## config.mk

```make
export PLATFORM = asap7
export DESIGN_NAME = fetch_queue
export DESIGN_NICKNAME = d
export VERILOG_FILES = /design/src/rtl/fetch_queue_pkg.sv /design/src/rtl/fetch_fifo.sv /design/src/rtl/fetch_queue.sv
export SDC_FILE = /design/constraint.sdc
export NUM_CORES = 1
export LEC_CHECK = 0
export ABC_CLOCK_PERIOD_IN_PS = 440
export BUFFER_PORTS_ARGS = -buffer_cell BUFx4_ASAP7_75t_R
export CAP_MARGIN = 20
export CORE_MARGIN = 1.5
export CORE_UTILIZATION = 50
export CORNER = TC
export DETAILED_ROUTE_END_ITERATION = 8
export GPL_ROUTABILITY_DRIVEN = 0
export PLACE_DENSITY_LB_ADDON = 0.12
export SLEW_MARGIN = 20
export SYNTH_ARGS = -nofsm -noshare
export SYNTH_HDL_FRONTEND = slang
export SYNTH_SLANG_ARGS = --single-unit
```

## constraint.sdc

```tcl
# times in ps, capacitances in fF
create_clock -name clk -period 440 [get_ports clk]
set_input_delay 22 -clock clk [delete_from_list [all_inputs] [get_ports clk]]
set_output_delay 22 -clock clk [all_outputs]
set_load 2 [all_outputs]
```

## src/rtl/fetch_queue_pkg.sv

```systemverilog
`default_nettype none
// +------------------------------------------------------------------+
// | Package     : fetch_queue_pkg                                    |
// | Description : Shared bus widths, opcode constants, fetch FSM     |
// |               states and J-immediate helper for fetch_queue.     |
// | Revision    : 1.0 - initial release                              |
// +------------------------------------------------------------------+
package fetch_queue_pkg;

  localparam int c_inst_w = 32;   // instruction bus width
  localparam int c_addr_w = 32;   // instruction address bus width

  localparam logic [c_addr_w-1:0] c_pc_step   = 32'd4;  // sequential PC increment
  localparam logic [c_addr_w-1:0] c_addr_free = 32'h0;  // idle address value
  localparam logic [c_inst_w-1:0] c_data_free = 32'h0;  // idle data value
  localparam logic [6:0]          c_op_jal    = 7'b1101111;

  typedef enum logic [1:0] {
    ST_FREE   = 2'd0,   // just out of reset
    ST_WORK   = 2'd1,   // requesting / awaiting fetch data
    ST_WAIT_J = 2'd2    // jump fetched, target not yet resolved
  } fetch_state_t;

  // Sign-extended J-type offset from instruction bits [31:12].
  function automatic logic [c_addr_w-1:0] jal_offset(input logic [19:0] f);
    return {{11{f[19]}}, f[19], f[7:0], f[8], f[18:9], 1'b0};
  endfunction

endpackage
`default_nettype wire

```

## src/rtl/fetch_fifo.sv

```systemverilog
`default_nettype none
// +------------------------------------------------------------------+
// | Module      : fetch_fifo                                         |
// | Description : Generic synchronous FIFO with push/pop/flush,      |
// |               occupancy count and combinational head data.       |
// | Revision    : 1.0 - initial release                              |
// +------------------------------------------------------------------+
module fetch_fifo #(
  parameter int WIDTH = 64,
  parameter int DEPTH = 4
) (
  input  logic                     clk,
  input  logic                     rst,
  input  logic                     push,
  input  logic                     pop,
  input  logic                     flush,
  input  logic [WIDTH-1:0]         din,
  output logic [WIDTH-1:0]         dout,
  output logic [$clog2(DEPTH):0]   count,
  output logic                     empty
);

  localparam int c_ptr_w = $clog2(DEPTH);

  logic [WIDTH-1:0]   r_mem [DEPTH];
  logic [c_ptr_w-1:0] r_wr_ptr;
  logic [c_ptr_w-1:0] r_rd_ptr;
  logic [c_ptr_w:0]   r_count;
  logic               w_full;
  logic               w_do_push;
  logic               w_do_pop;

  assign empty     = (r_count == '0);
  assign w_full    = (r_count == (c_ptr_w+1)'(DEPTH));
  assign w_do_pop  = pop & ~empty;
  // A pop in the same cycle frees the slot, so a full FIFO may still accept.
  assign w_do_push = push & (~w_full | w_do_pop);
  assign dout      = r_mem[r_rd_ptr];
  assign count     = r_count;

  // Pointer and occupancy bookkeeping; pointers wrap naturally at DEPTH.
  always_ff @(posedge clk) begin
    if (rst || flush) begin
      r_wr_ptr <= '0;
      r_rd_ptr <= '0;
      r_count  <= '0;
    end else begin
      if (w_do_push) r_wr_ptr <= r_wr_ptr + c_ptr_w'(1);
      if (w_do_pop)  r_rd_ptr <= r_rd_ptr + c_ptr_w'(1);
      case ({w_do_push, w_do_pop})
        2'b10:   r_count <= r_count + (c_ptr_w+1)'(1);
        2'b01:   r_count <= r_count - (c_ptr_w+1)'(1);
        default: r_count <= r_count;
      endcase
    end
  end

  // Entry storage; contents are don't-care until written, so no reset.
  always_ff @(posedge clk) begin
    if (w_do_push && !flush) r_mem[r_wr_ptr] <= din;
  end

  // A push into a full FIFO without a freeing pop would lose an entry.
  a_no_overflow: assert property (@(posedge clk) disable iff (rst)
    !(push && w_full && !pop && !flush));

endmodule
`default_nettype wire

```

## src/rtl/fetch_queue.sv

```systemverilog
`default_nettype none
// +------------------------------------------------------------------+
// | Module      : fetch_queue                                        |
// | Description : Instruction-fetch front end with a DEPTH-entry     |
// |               prefetch queue, jump hold (WAIT_J) and mispredict  |
// |               flush/redirect.                                    |
// |               Optional macro FETCH_JAL_PREDECODE_EN: redirect    |
// |               on JAL immediately instead of waiting for enJump.  |
// | Revision    : 1.0 - initial release                              |
// +------------------------------------------------------------------+
module fetch_queue
  import fetch_queue_pkg::*;
#(
  parameter int                   DEPTH    = 4,
  parameter logic [c_addr_w-1:0]  RESET_PC = 32'h0
) (
  input  logic                 clk,
  input  logic                 rst,
  input  logic                 stall,
  output logic                 DecEn,
  output logic [c_addr_w-1:0]  DecPC,
  output logic [c_inst_w-1:0]  DecInst,
  output logic                 instEn,
  output logic [c_addr_w-1:0]  instAddr,
  input  logic                 hit,
  input  logic [c_inst_w-1:0]  cacheInst,
  input  logic                 memInstOutEn,
  input  logic [c_inst_w-1:0]  memInst,
  input  logic                 enJump,
  input  logic [c_addr_w-1:0]  JumpAddr,
  input  logic                 misTaken,
  input  logic [c_addr_w-1:0]  BranchAddr,
  output logic                 instDiscard
);

`ifdef FETCH_JAL_PREDECODE_EN
  localparam bit c_jal_predecode = 1'b1;
`else
  localparam bit c_jal_predecode = 1'b0;
`endif

  localparam int c_cnt_w = $clog2(DEPTH) + 1;
  localparam int c_ent_w = c_addr_w + c_inst_w;

  fetch_state_t          r_state;
  fetch_state_t          w_state_nx;
  logic [c_addr_w-1:0]   r_inst_addr;
  logic [c_addr_w-1:0]   w_inst_addr_nx;
  logic                  r_inst_en;
  logic                  w_inst_en_nx;
  logic                  r_discard;
  logic                  w_discard_nx;
  logic [c_addr_w-1:0]   r_last_pc;
  logic [c_inst_w-1:0]   r_last_inst;

  logic                  w_outstanding;
  logic                  w_resp;
  logic [c_inst_w-1:0]   w_resp_inst;
  logic                  w_is_jump;
  logic                  w_is_jal;
  logic                  w_deq;
  logic                  w_room;
  logic [c_ent_w-1:0]    w_head;
  logic [c_cnt_w-1:0]    w_count;
  logic [c_cnt_w:0]      w_proj;
  logic                  w_empty;

  // A request is outstanding only while fetching with instEn raised.
  assign w_outstanding = (r_state == ST_WORK) & r_inst_en;
  // Responses in a mispredict cycle belong to the wrong path and are dropped.
  assign w_resp        = w_outstanding & (hit | memInstOutEn) & ~misTaken;
  assign w_resp_inst   = hit ? cacheInst : memInst;
  assign w_is_jump     = w_resp_inst[6] & w_resp_inst[2];
  assign w_is_jal      = c_jal_predecode & (w_resp_inst[6:0] == c_op_jal);

  assign w_deq         = ~w_empty & ~stall & ~misTaken;
  // Projected occupancy after this edge decides whether another request fits.
  assign w_proj        = {1'b0, w_count} + (c_cnt_w+1)'(w_resp) - (c_cnt_w+1)'(w_deq);
  assign w_room        = (w_proj < (c_cnt_w+1)'(DEPTH));

  fetch_fifo #(
    .WIDTH (c_ent_w),
    .DEPTH (DEPTH)
  ) u_fifo (
    .clk   (clk),
    .rst   (rst),
    .push  (w_resp),
    .pop   (w_deq),
    .flush (misTaken),
    .din   ({r_inst_addr, w_resp_inst}),
    .dout  (w_head),
    .count (w_count),
    .empty (w_empty)
  );

  assign DecEn       = w_deq;
  assign DecPC       = w_empty ? r_last_pc   : w_head[c_ent_w-1:c_inst_w];
  assign DecInst     = w_empty ? r_last_inst : w_head[c_inst_w-1:0];
  assign instEn      = r_inst_en;
  assign instAddr    = r_inst_addr;
  assign instDiscard = r_discard;

  // Fetch control registers.
  always_ff @(posedge clk) begin
    if (rst) begin
      r_state     <= ST_FREE;
      r_inst_addr <= RESET_PC;
      r_inst_en   <= 1'b0;
      r_discard   <= 1'b0;
    end else begin
      r_state     <= w_state_nx;
      r_inst_addr <= w_inst_addr_nx;
      r_inst_en   <= w_inst_en_nx;
      r_discard   <= w_discard_nx;
    end
  end

  // Remember the last head so decoder outputs hold while the queue is empty.
  always_ff @(posedge clk) begin
    if (rst) begin
      r_last_pc   <= c_addr_free;
      r_last_inst <= c_data_free;
    end else if (!w_empty) begin
      r_last_pc   <= w_head[c_ent_w-1:c_inst_w];
      r_last_inst <= w_head[c_inst_w-1:0];
    end
  end

  // Next-state, next fetch address and request/discard decisions.
  always_comb begin
    w_state_nx     = r_state;
    w_inst_addr_nx = r_inst_addr;
    w_inst_en_nx   = (r_state == ST_WORK) & w_room;
    w_discard_nx   = 1'b0;

    case (r_state)
      ST_FREE: begin
        w_state_nx = ST_WORK;
      end
      ST_WORK: begin
        if (w_resp) begin
          if (w_is_jump && !w_is_jal) begin
            w_state_nx   = ST_WAIT_J;
            w_inst_en_nx = 1'b0;
          end else if (w_is_jal) begin
            w_inst_addr_nx = r_inst_addr + jal_offset(w_resp_inst[31:12]);
          end else begin
            w_inst_addr_nx = r_inst_addr + c_pc_step;
          end
        end
      end
      ST_WAIT_J: begin
        if (enJump) begin
          w_inst_addr_nx = JumpAddr;
          w_state_nx     = ST_WORK;
        end
      end
      default: begin
        w_state_nx = ST_FREE;
      end
    endcase

    // Mispredict overrides everything except reset.
    if (misTaken) begin
      w_state_nx     = ST_WORK;
      w_inst_addr_nx = BranchAddr;
      w_inst_en_nx   = 1'b1;
      w_discard_nx   = w_outstanding & ~(hit | memInstOutEn);
    end
  end

endmodule
`default_nettype wire

```

-- Word level (Yosys, flattened, before mapping)
Memory sizes are Yosys's and may differ from the RTL's. A register that Yosys moved wholly into a read port is not among the register bits.
Index checks and enable logic that the tools add are counted.
- flip-flop bits (word level): 107
- bits in latches: 0
- RAM bits: 256
- ROM bits: 0
- input port bits: 135
- output and inout bits: 99
- word-level logic and storage cells: 82
- memories kept: 1
- $add $sub $neg: 7
- multiply operators: 0
- divide/modulo/power cells: 0
- order comparisons: 1
- equal/unequal tests: 12
- shift operators: 0
- multiplexer cells: 22
- bitwise gates (word level): 17
- reductions and logical operators: 12
- memory list (name ; depth ; bits a word ; rd ports ; clocked after memory_dff ; write ports ; RTL line ; text):
    u_fifo.r_mem ; 4 ; 64 ; 1 ; 1 ; 1 ; fetch_fifo.sv:25 ; logic [WIDTH-1:0] r_mem [DEPTH];
- operator list (cell ; number):
    32-bit 2-to-1 mux ; 7
    32-bit case mux with 2 select lines ; 1
    32-bit by 3-bit adder with 32-bit output (second input constant) ; 1
    1-bit AND ; 10
    2-bit 2-to-1 mux ; 5
    3-bit != test (second input constant) ; 3
    1-bit 2-to-1 mux ; 7
    2-bit case mux with 3 select lines ; 1
    3-bit case mux with 2 select lines ; 1
    3-bit AND reduction ; 2
    1-bit NOT ; 5
    2-bit by 1-bit adder with 2-bit output (second input constant) ; 2
    3-bit by 1-bit adder with 4-bit output ; 1
    2-bit by 1-bit == test with 1-bit output (second input constant) ; 2
    2-bit == test (second input constant) ; 2
    4-bit by 3-bit < comparator with 1-bit output (second input constant) ; 1
    2-bit != test (second input constant) ; 2
    4-bit AND reduction ; 1
    2-bit OR reduction ; 2
    4-bit by 1-bit subtractor with 4-bit output ; 1
    3-bit by 1-bit adder with 3-bit output (second input constant) ; 1
    3-bit == test (second input constant) ; 1
    3-bit logical NOT ; 1
    3-bit by 2-bit != test with 1-bit output (second input constant) ; 1
    9 further kinds ; 10

-- Logic depth before layout (Yosys ltp)
Gate-level depths: netlist of the first run.
- depth after elaboration: 12
- depth in mapped cells: 8
- gate-level depth less buffers: 6

-- Cells and area by module
From an unflattened synthesis of the first run, not the netlist that was laid out.
- cells, all modules: 2265
- area total of the unflattened synthesis: 272.121 um^2
- by module, submodules not included (module ; times used ; cells each ; area an instance (um^2) ; seq. area each (um^2)):
    fetch_fifo ; 1 ; 1523 ; 181.317 ; 77.274
    fetch_queue ; 1 ; 742 ; 90.804 ; 29.160

-- Worst setup path before layout of the first run
Ideal clock, no wire load.
- path type: flip-flop to flip-flop
- start: register r_state[1]
- end: memory u_fifo.r_mem[3][52]
- setup time: 19.0 ps
- data arrival time: 316.1 ps
- data required time: 421.0 ps
- slack: 104.9 ps
- stages on the path, launching flop included: 9
- buffers on the path: 2
- clock period less this slack: 335.1 ps
- cell sequence: DFFHQNx1 -> INVx2 -> OR4x1 -> OR4x1 -> OR2x2 -> BUFx4f -> BUFx4f -> NAND2x1 -> OA21x2
- cells in the longest elaborated chain, start to end: 8
- ends and longest elaborated chain (element ; RTL line ; text):
    start, declared ; fetch_queue.sv:45 ; fetch_state_t r_state;
    start signal, assigned ; fetch_queue.sv:111 ; r_state <= w_state_nx;
    2-bit by 1-bit == test with 1-bit output ; fetch_queue.sv:69 ; assign w_outstanding = (r_state == ST_WORK) & r_inst_en;
    1-bit AND ; fetch_queue.sv:69 ;
    1-bit AND (2 in a row) ; fetch_queue.sv:71 ; assign w_resp = w_outstanding & (hit | memInstOutEn) & ~misTaken;
    1-bit AND ; fetch_fifo.sv:37 ; assign w_do_push = push & (~w_full | w_do_pop);
    1-bit logical AND ; fetch_fifo.sv:60 ; if (w_do_push && !flush) r_mem[r_wr_ptr] <= din;
    1-bit 2-to-1 mux ; fetch_fifo.sv:60 ;
    1-bit 2-to-1 mux (not written as such) ; fetch_fifo.sv:60 ;
    end, declared ; fetch_fifo.sv:25 ;
Every way passes these cells.

==> results.cfg, run 1 <==
[floorplan]
dieArea_sq_um = 659
rows = 83
die_y_microns = 25.7
ios = 234
die_x_microns = 25.7
core_sq_um = 507
initial_utilization = 0.507

[detailed_routing]
drc = 0
first_pass_iters = 4
drt_iter0_markers = 343
wire_per_inst_microns = 2.39
dr_wl_m3_mm = 2.75
wl_m4_microns = 522
ant_nets = 0
wirelength_mm = 5.77
viasPerCell = 7.64
num_vias = 18400
wl_m2_mm = 2.38

[critical_path]
crit_chain = BUFx12f, AND2x2, AO21x1, OA211x2, AOI21x1, BUFx4
rr_startpoint = r_state[1]
path_buf_inv = 2
crit_family = flip-flops
cp-start-kind = flip-flop
critPathKind = reg -> out
arrival_ps = 415
slowest_delay_ps = 95
required_ps = 418
cpMaxStageDelayCell = DFFHQNx3
critPathCaptureType = output port
worstPathMaxFanout = 96

[power_and_ir_drop]
ir_drop_uv = 4480
power.share.switching = 0.247
power_frac_seq = 0.506
p_leak_nw = 278
intPower_mw = 1.79
power_density_nw_per_um2 = 8180
p_comb_frac = 0.209
p_switching_mw = 0.586
power_frac_clock = 0.285

[clock_tree]
cts.sinks = 365
root_buffer = BUFx8
cts.htree.levels = 1
clk_pin_slew_ps = 17
cts_tree = done
clock_latency_ps = 92
clk_path_buf_depth = 3
cts_made_buffers = 21

[sta]
layout_setup_ws_ps = 3.30
finalCritPeriodShare = 0.992
timing.fmax_ghz = 2.29
setup_violations = 0
timing.hold.ws_ps = 4.04
slew_violations = 0
grt_setup_unrepaired = false
setup_tns_ps = 0
skew_ps = 10.1
slew-limit-headroom = 0.466
worst_slew_pin_slew_ps = 171
fin_crit_ps = 437
hold_viol = 0

[status]
status = finished clean

[logic_synthesis]
ys_async_sr_fraction = 0
synth_nets = 2172
synth_compound_area_frac = 0.284
synthCells = 2037
synth_ff_type = DFFHQNx1
yosysWarnings = 1
synth.yosys.seq_area_share = 0.414
synth_xor_area_frac = 0.00817
ys_types = 34
synth-seq-cells = 365
synth.avg_cell_area_sq_um = 0.126
synth-simple-area-share = 0.207
synth_comb_area_leader = compound AO/OA/AOI/OAI gates
synth-adder-area-share = 0
synth_area_sq_um = 257

[grt]
grt_pass1_vias = 16700
overflow = 0
grt_usage = 0.102
grt_max_degree = 129
grt_pass1_wl_mm = 9.01

[worst_hold_path]
hold_start = JumpAddr[22]
hold_path_class = in -> reg

[flow_run]
cap_violations = 0

[finish]
final_nets = 2370
area_growth_pct = 12.9
final_cell_area_sq_um = 290
layout-drive-gt1-share = 0.472
diodes = 0

[placed_design]
place_ws_ps = 78.2
port_buffers = 233
place_area_sq_um = 275
dp_hpwl_mm = 3.77
-- synth_stat cells (all sizes together), types with 18 or more instances --
cell    number  area, sq um
OR4         18         1.84
AO21       139         12.2
OA21       283         28.9
AND2       186         16.3
NAND2      269         23.5
OR3         83         7.26
DFFHQN     365          106
AND3        20         1.75
OA211      156         18.2
AOI21       69         8.05
BUF        191         14.6
INV        178         7.80
-- cells by family (layout without fill, tap and decap cells) --
family          Yosys count  count (layout)
compound gates          686             686
xor+xnor                 13              13
buf+inv                 369             578
flops                   365             365
simple gates            604             604
-- power groups by stage --
stage          clock network (mW)  logic [mW]  registers [mW]
6_report                    0.677       0.497            1.20
5_1_grt                     0.710       0.522            1.21
4_1_cts                     0.685       0.498            1.20
3_5_place_dp                    0       0.481            1.23
3_3_place_gp                    0       0.477            1.23
2_1_floorplan                   0       0.399            1.22
-- registers in the layout, indices dropped and copies added, names as in the netlist, named ones only --
signal,flops
u_fifo.r_mem,256
instAddr,32
r_last_inst,32
r_last_pc,32
u_fifo.count,3
r_state,2
u_fifo.r_rd_ptr,2
u_fifo.r_wr_ptr,2
instDiscard,1
instEn,1
-- repair_timing --
action / in CTS / in global routing
hold buffers: 96 / 2
endpoints found under the setup margin: 0 / 41
setup buffers: 0 / 0
gates resized for setup: 0 / 6
hold endpoints to repair: 131 / 2
-- tightest hold or removal path, cell delays in order --
cell     delay, ps
BUFx4           22
AND3x1          15
AO221x1         20
OA211x2         30
-- placed cells by master (no fill, tap or decap), types with 3 or more instances in the layout --
master | Yosys | layout
OR4x1 | 18 | 18
BUFx4 | 0 | 233
DFFHQNx1 | 365 | 363
AND3x1 | 20 | 20
INVx1 | 177 | 174
BUFx6f | 5 | 15
OR2x2 | 11 | 11
AOI211x1 | 3 | 3
XNOR2x2 | 10 | 10
OA211x2 | 156 | 156
BUFx3 | 12 | 17
BUFx8 | 0 | 3
NAND2x1 | 269 | 269
AO21x1 | 139 | 139
AND2x2 | 186 | 186
BUFx4f | 2 | 5
OR3x1 | 83 | 83
AO32x1 | 4 | 4
AOI21x1 | 69 | 69
OR5x1 | 4 | 4
OA21x2 | 283 | 283
NOR2x1 | 11 | 11
OAI21x1 | 11 | 11
BUFx2 | 172 | 105
BUFx16f | 0 | 18
AO221x1 | 11 | 11
INVx2 | 1 | 3
-- stage by stage --
stage	std cells	total power, mW	util
CTS	2410	2.39	0.572
detailed placement	2280	1.71	0.543
global placement	2280	1.71	0.543
global route	2412	2.44	0.572
finish	2412	2.37	0.572
floorplan	2037	1.62	-
-- final timing paths --
check,to,slack (ps),cells after the start
worst max-delay path,DecPC[19],3,6
worst min register to register,u_fifo.r_mem[2][39],65,2
worst max register to register,u_fifo.r_mem[0][40],62,7
worst min-delay path,instAddr[22],4,4
-- layer usage --
metal / GRT usage / vias up / share of wire
M5: 0.0164 / 0 / 0.022
M3: 0.206 / 930 / 0.48
M6: 0 / 0 / 0
M1: - / 7192 / -
M4: 0.0255 / 156 / 0.090
M2: 0.247 / 10200 / 0.41
M7: 0 / - / 0
-- cell type report --
type | count | area (sq um)
fillers | 2637 | 217
multi-input cells | 1303 | 128
flip-flops and latches | 365 | 106
repair buffers | 366 | 35.2
inverters | 178 | 7.86
clock buffers | 33 | 7.48
well taps | 166 | 4.84
clock inverters | 1 | 0.0729
No activity file was read; power rests on OpenSTA's default activity.
==> run 2, diff against run 1 <==
Settings changed: SYNTH_HIERARCHICAL set to 1, SYNTH_MINIMUM_KEEP_SIZE set to 0.
==> results.cfg, run 2 <==
[finish]
largest-register = u_fifo/r_mem
mostFrequentLayoutCells = 361 x DFFHQNx1, 318 x AO21x1, 310 x INVx1
layout_commonest_cell = DFFHQNx1
diodes = 0
layout-drive-gt1-share = 0.348
final_nets = 2664
area_growth_pct = 14.9
fillers = 2784
final_cells = 2712
largest_reg_flops = 256

[sta]
timing.fmax_ghz = 2.22
hold_viol = 0
layout_setup_ws_ps = -10.3
setup_tns_ps = -17.3
grt_setup_unrepaired = true
skew_ps = 9.87
fin_crit_ps = 450
slew-limit-headroom = 0.388
worst_slew_pin_slew_ps = 196
finalCritPeriodShare = 1.02
slew_violations = 0
timing.hold.ws_ps = 1.08
setup_violations = 4

[placed_design]
place_ws_ps = 57.7
port_buffers = 233
dp.cells = 2516
dp_hpwl_mm = 4.03

[critical_path]
slowest_delay_ps = 74
worstPathMaxFanout = 91
crit_chain = BUFx8, OA211x2, AO21x1, NAND2x2, OAI21x1, BUFx4
cp-start-kind = flip-flop
path_buf_inv = 2
crit_family = compound AO/OA/AOI/OAI gates
critPathCaptureType = output port
critPathKind = reg -> out
cpMaxStageDelayCell = DFFHQNx3
arrival_ps = 428
required_ps = 418

[power_and_ir_drop]
p_leak_nw = 325
ir_drop_uv = 3120
power_density_nw_per_um2 = 7080
power_mw = 2.21

[floorplan]
die_x_microns = 26.3
initial_utilization = 0.509
core_sq_um = 534
dieArea_sq_um = 693
rows = 85
ios = 234
die_y_microns = 26.3

[grt]
grt_pass1_vias = 18100
overflow = 0
grt_max_degree = 130
grt_usage = 0.109
grt_pass1_wl_mm = 9.91

[detailed_routing]
wirelength_mm = 6.66
drc = 0
drt_iter0_markers = 474
wl_m2_mm = 2.64
wire_per_inst_microns = 2.46
ant_nets = 0
num_vias = 20600
wl_m4_microns = 690
viasPerCell = 7.59
dr_wl_m3_mm = 3.16
first_pass_iters = 4

[logic_synthesis]
synth_nets = 2400
synthCells = 2265
synthTopCellsByArea = DFFHQNx1 39%, AO21x1 10%, INVx1 5.0%
synth.yosys.seq_area_share = 0.391
synth.avg_cell_area_sq_um = 0.120
ys_types = 39
synth.most_common_cell = DFFHQNx1
synth-seq-cells = 365
synth_ff_type = DFFHQNx1
synth_area_sq_um = 272
ys_async_sr_fraction = 0
synthTopCellsByCount = 365 x DFFHQNx1, 318 x AO21x1, 313 x INVx1
yosysWarnings = 33
synth_top_cell_by_area = DFFHQNx1
synth_top_area_frac = 0.391

[clock_tree]
cts.sinks = 365
clk_pin_slew_ps = 20
clk_path_buf_depth = 3
clock_latency_ps = 94
root_buffer = BUFx8
cts.htree.levels = 1
cts_tree = done
cts_made_buffers = 21

[worst_hold_path]
hold_path_class = in -> reg

[flow_run]
cap_violations = 0

[status]
status = finished, violations left
violations = negative setup slack
==> run 2: power by group <==
group	internal (mW)	switching [mW]	total [mW]	leakage [nW]
logic	0.185	0.161	0.346	231
registers	1.07	0.0243	1.09	80.4
clock network	0.421	0.354	0.774	14.0
total	1.67	0.539	2.21	325
==> run 2: routing by layer <==
layer	global-route usage	share of wire
M2	0.268	0.40
M3	0.217	0.47
M4	0.0246	0.10
M5	0.0180	0.026
M6	0	0
M7	0	0
==> run 2: cells by family after synthesis <==
logic type / Yosys count / synth area share
and+or+nand+nor: 682 / 0.223
xor gates and xnor gates: 7 / 0.00413
DFF: 365 / 0.391
buffers and inverters: 499 / 0.111
AOI/OAI and AO/OA: 712 / 0.270
==> run 2: cell type report <==
| cell class | instances | area [sq um] | share of cell area |
|---|---|---|---|
| Clock buffer | 31 | 8.65 | 0.0277 |
| Multi-Input combinational cell | 1401 | 136 | 0.436 |
| Tap cell | 170 | 4.96 | 0.0159 |
| Timing Repair Buffer | 426 | 41.8 | 0.134 |
| Clock inverter | 5 | 0.467 | 0.00149 |
| Inverter | 314 | 13.8 | 0.0442 |
| Sequential cell | 365 | 107 | 0.341 |
==> run 2: what timing repair did <==
action / CTS / global route
setup buffers: 0 / 6
gates cloned: 0 / 5
hold buffers: 143 / 4
hold endpoints to repair: 126 / 4
pin swaps: 0 / 22
endpoints found under the setup margin: 48 / 47
resized for setup: 4 / 18
==> run 2: metrics by stage <==
step,util,area (sq um)
after detailed placement,0.540,289
final,0.585,313
after global placement,0.540,289
after floorplan,-,272
after global routing,0.585,313
after CTS,0.577,308
==> run 2: worst paths after layout <==
| kind | from | endpoint | slack [ps] | cells past startpoint |
|---|---|---|---|---|
| setup reg to reg | u_fifo/count[0] | u_fifo/r_mem[0][31] | 33 | 8 |
| setup / recovery | flip-flop | DecInst[31] | -10 | 6 |
| hold reg to reg | u_fifo/r_mem[0][39] | u_fifo/r_mem[0][39] | 65 | 2 |
| hold / removal | cacheInst[17] | u_fifo/r_mem[3][17] | 1 | 4 |
==> run 2: worst min-delay path: cells and delay by family <==
family / cells / cell delay (ps)
buffers and inverters: 1 / 21
AOI/OAI and AO/OA: 2 / 49
and+or+nand+nor: 1 / 18
==> run 3, diff against run 2 <==
Settings changed: GPL_TIMING_DRIVEN set to 0.
==> results.cfg, run 3 (synthesized netlist as in run 2, its figures left out) <==
[sta]
finalCritPeriodShare = 0.973
worst_slew_pin_slew_ps = 89.5
skew_ps = 12.1
hold_viol = 0
slew-limit-headroom = 0.720
slew_violations = 0
setup_violations = 0
grt_setup_unrepaired = false
timing.fmax_ghz = 2.34
fin_crit_ps = 428

[critical_path]
critPathKind = reg -> reg
crit_chain = AND3x1, BUFx2, INVx1, BUFx6f, BUFx6f, AND3x2, OR2x6, OA21x2, NAND2x2, BUFx6f, AO21x2
critPathCaptureType = flip-flop
ff2ff_setup_slack_ps = 12
rr_startpoint = u_fifo/count[0]
slowest_delay_ps = 57
crit_top_cell = BUFx6f
cpMaxStageDelayCell = DFFHQNx1
r2r_end = u_fifo/r_mem[0][55]
rr_worst_depth = 11
cp-start-kind = flip-flop
worstPathMaxFanout = 10
required_ps = 515
arrival_ps = 503

[detailed_routing]
dr_wl_m3_mm = 3.56
ant_nets = 0
viasPerCell = 7.56
drt_iter0_markers = 412
wl_m2_mm = 2.70
drc = 0
wire_per_inst_microns = 2.58
wirelength_mm = 7.30
first_pass_iters = 4
wl_m4_microns = 827
num_vias = 21400

[floorplan]
initial_utilization = 0.509
die_x_microns = 26.3
dieArea_sq_um = 693
rows = 85
ios = 234
core_sq_um = 534
die_y_microns = 26.3

[grt]
grt_pass1_vias = 19400
grt_usage = 0.122
overflow = 0
grt_max_degree = 24
grt_pass1_wl_mm = 10.8

[power_and_ir_drop]
ir_drop_uv = 2870
power_density_nw_per_um2 = 6830
p_leak_nw = 335

[finish]
diodes = 0
fin_util = 0.597
layout-drive-gt1-share = 0.369
final_nets = 2783
mostFrequentLayoutCells = 364 x DFFHQNx1, 318 x AO21x1, 313 x INVx1
area_growth_pct = 17.2
fillers = 2782
largest-register = u_fifo/r_mem
final_cells = 2831
largest_reg_flops = 256
layout_commonest_cell = DFFHQNx1

[clock_tree]
root_buffer = BUFx8
clk_pin_slew_ps = 21
cts.sinks = 365
cts_made_buffers = 21
cts.htree.levels = 1
clk_path_buf_depth = 3
clock_latency_ps = 95
cts_tree = done

[worst_hold_path]
hold_path_class = in -> reg
hold_start = BranchAddr[3]
hold_end = instAddr[3]
hold_depth = 4

[placed_design]
dp.cells = 2668
dp_hpwl_mm = 5.37
port_buffers = 233

[status]
status = finished clean

[flow_run]
cap_violations = 0
==> run 3: changes by cell type in the layout (fill, tap and decap cells not counted), sizes merged <==
cell  before  now
BUF      457  577
INV      319  318
==> run 3: per-layer routing <==
layer	track usage	vias to the layer above	part of all wire
M1	-	8276	-
M2	0.282	11400	0.37
M3	0.256	1492	0.49
M4	0.0302	187	0.11
M5	0.0214	2	0.029
M6	0	0	0
M7	0	-	0
==> run 3: worst max-delay path by stage <==
stage                     from  cells past startpoint             endpoint  slack [ps]
2_1_floorplan  u_fifo/count[0]                     12  u_fifo/r_mem[1][63]           8
3_3_place_gp   u_fifo/count[0]                     11  u_fifo/r_mem[2][41]         -61
3_5_place_dp   u_fifo/count[0]                     11  u_fifo/r_mem[2][44]         -67
4_1_cts        u_fifo/count[2]                     12  u_fifo/r_mem[2][24]           2
5_1_grt        u_fifo/count[2]                      8            DecPC[28]         0.7
6_report       u_fifo/count[0]                     11  u_fifo/r_mem[0][55]          12
==> run 3: stage by stage <==
stage                     setup TNS, ps  worst slack [ps]  cell area [sq um]  hold slack [ps]  total power, mW
after global placement           -10347             -61.2                301             63.7             1.45
after detailed placement         -11185             -66.7                301             64.0             1.46
after global routing                  0             0.657                319            0.158             2.22
after floorplan                       0              7.84                272             29.7             1.37
final                                 0              11.8                319             3.93             2.18
after CTS                             0              2.16                318           0.0779             2.18
==> run 3: timing repair <==
action	CTS	global route
endpoints found under the setup margin	304	171
gates resized for setup	5	6
setup buffers	3	0
hold buffers	117	7
hold endpoints to repair	101	7
pin swaps	0	0
==> run 3: worst max-delay path: cells and delay by family, from the launching register on <==
family | cells | cell delay (ps)
simple gates | 4 | 137
flops | 1 | 57
compound gates | 2 | 62
buf+inv | 5 | 141
==> run 3: report_power, final <==
group | internal (mW) | leakage (nW) | switching (mW)
clock | 0.384 | 12.8 | 0.349
sequential | 1.07 | 80.2 | 0.0235
combinational | 0.189 | 242 | 0.163
total | 1.64 | 335 | 0.536
==> run 3: cell type report <==
| type | instances | area [sq um] | share of cell area |
|---|---|---|---|
| repair buffers | 360 | 33.1 | 0.104 |
| multi-input cells | 1401 | 136 | 0.425 |
| clock buffers | 32 | 8.06 | 0.0253 |
| well taps | 170 | 4.96 | 0.0155 |
| clock inverters | 4 | 0.379 | 0.00119 |
| plain buffers | 185 | 16.7 | 0.0523 |
| inverters | 314 | 13.7 | 0.0431 |
| flip-flops and latches | 365 | 106 | 0.334 |
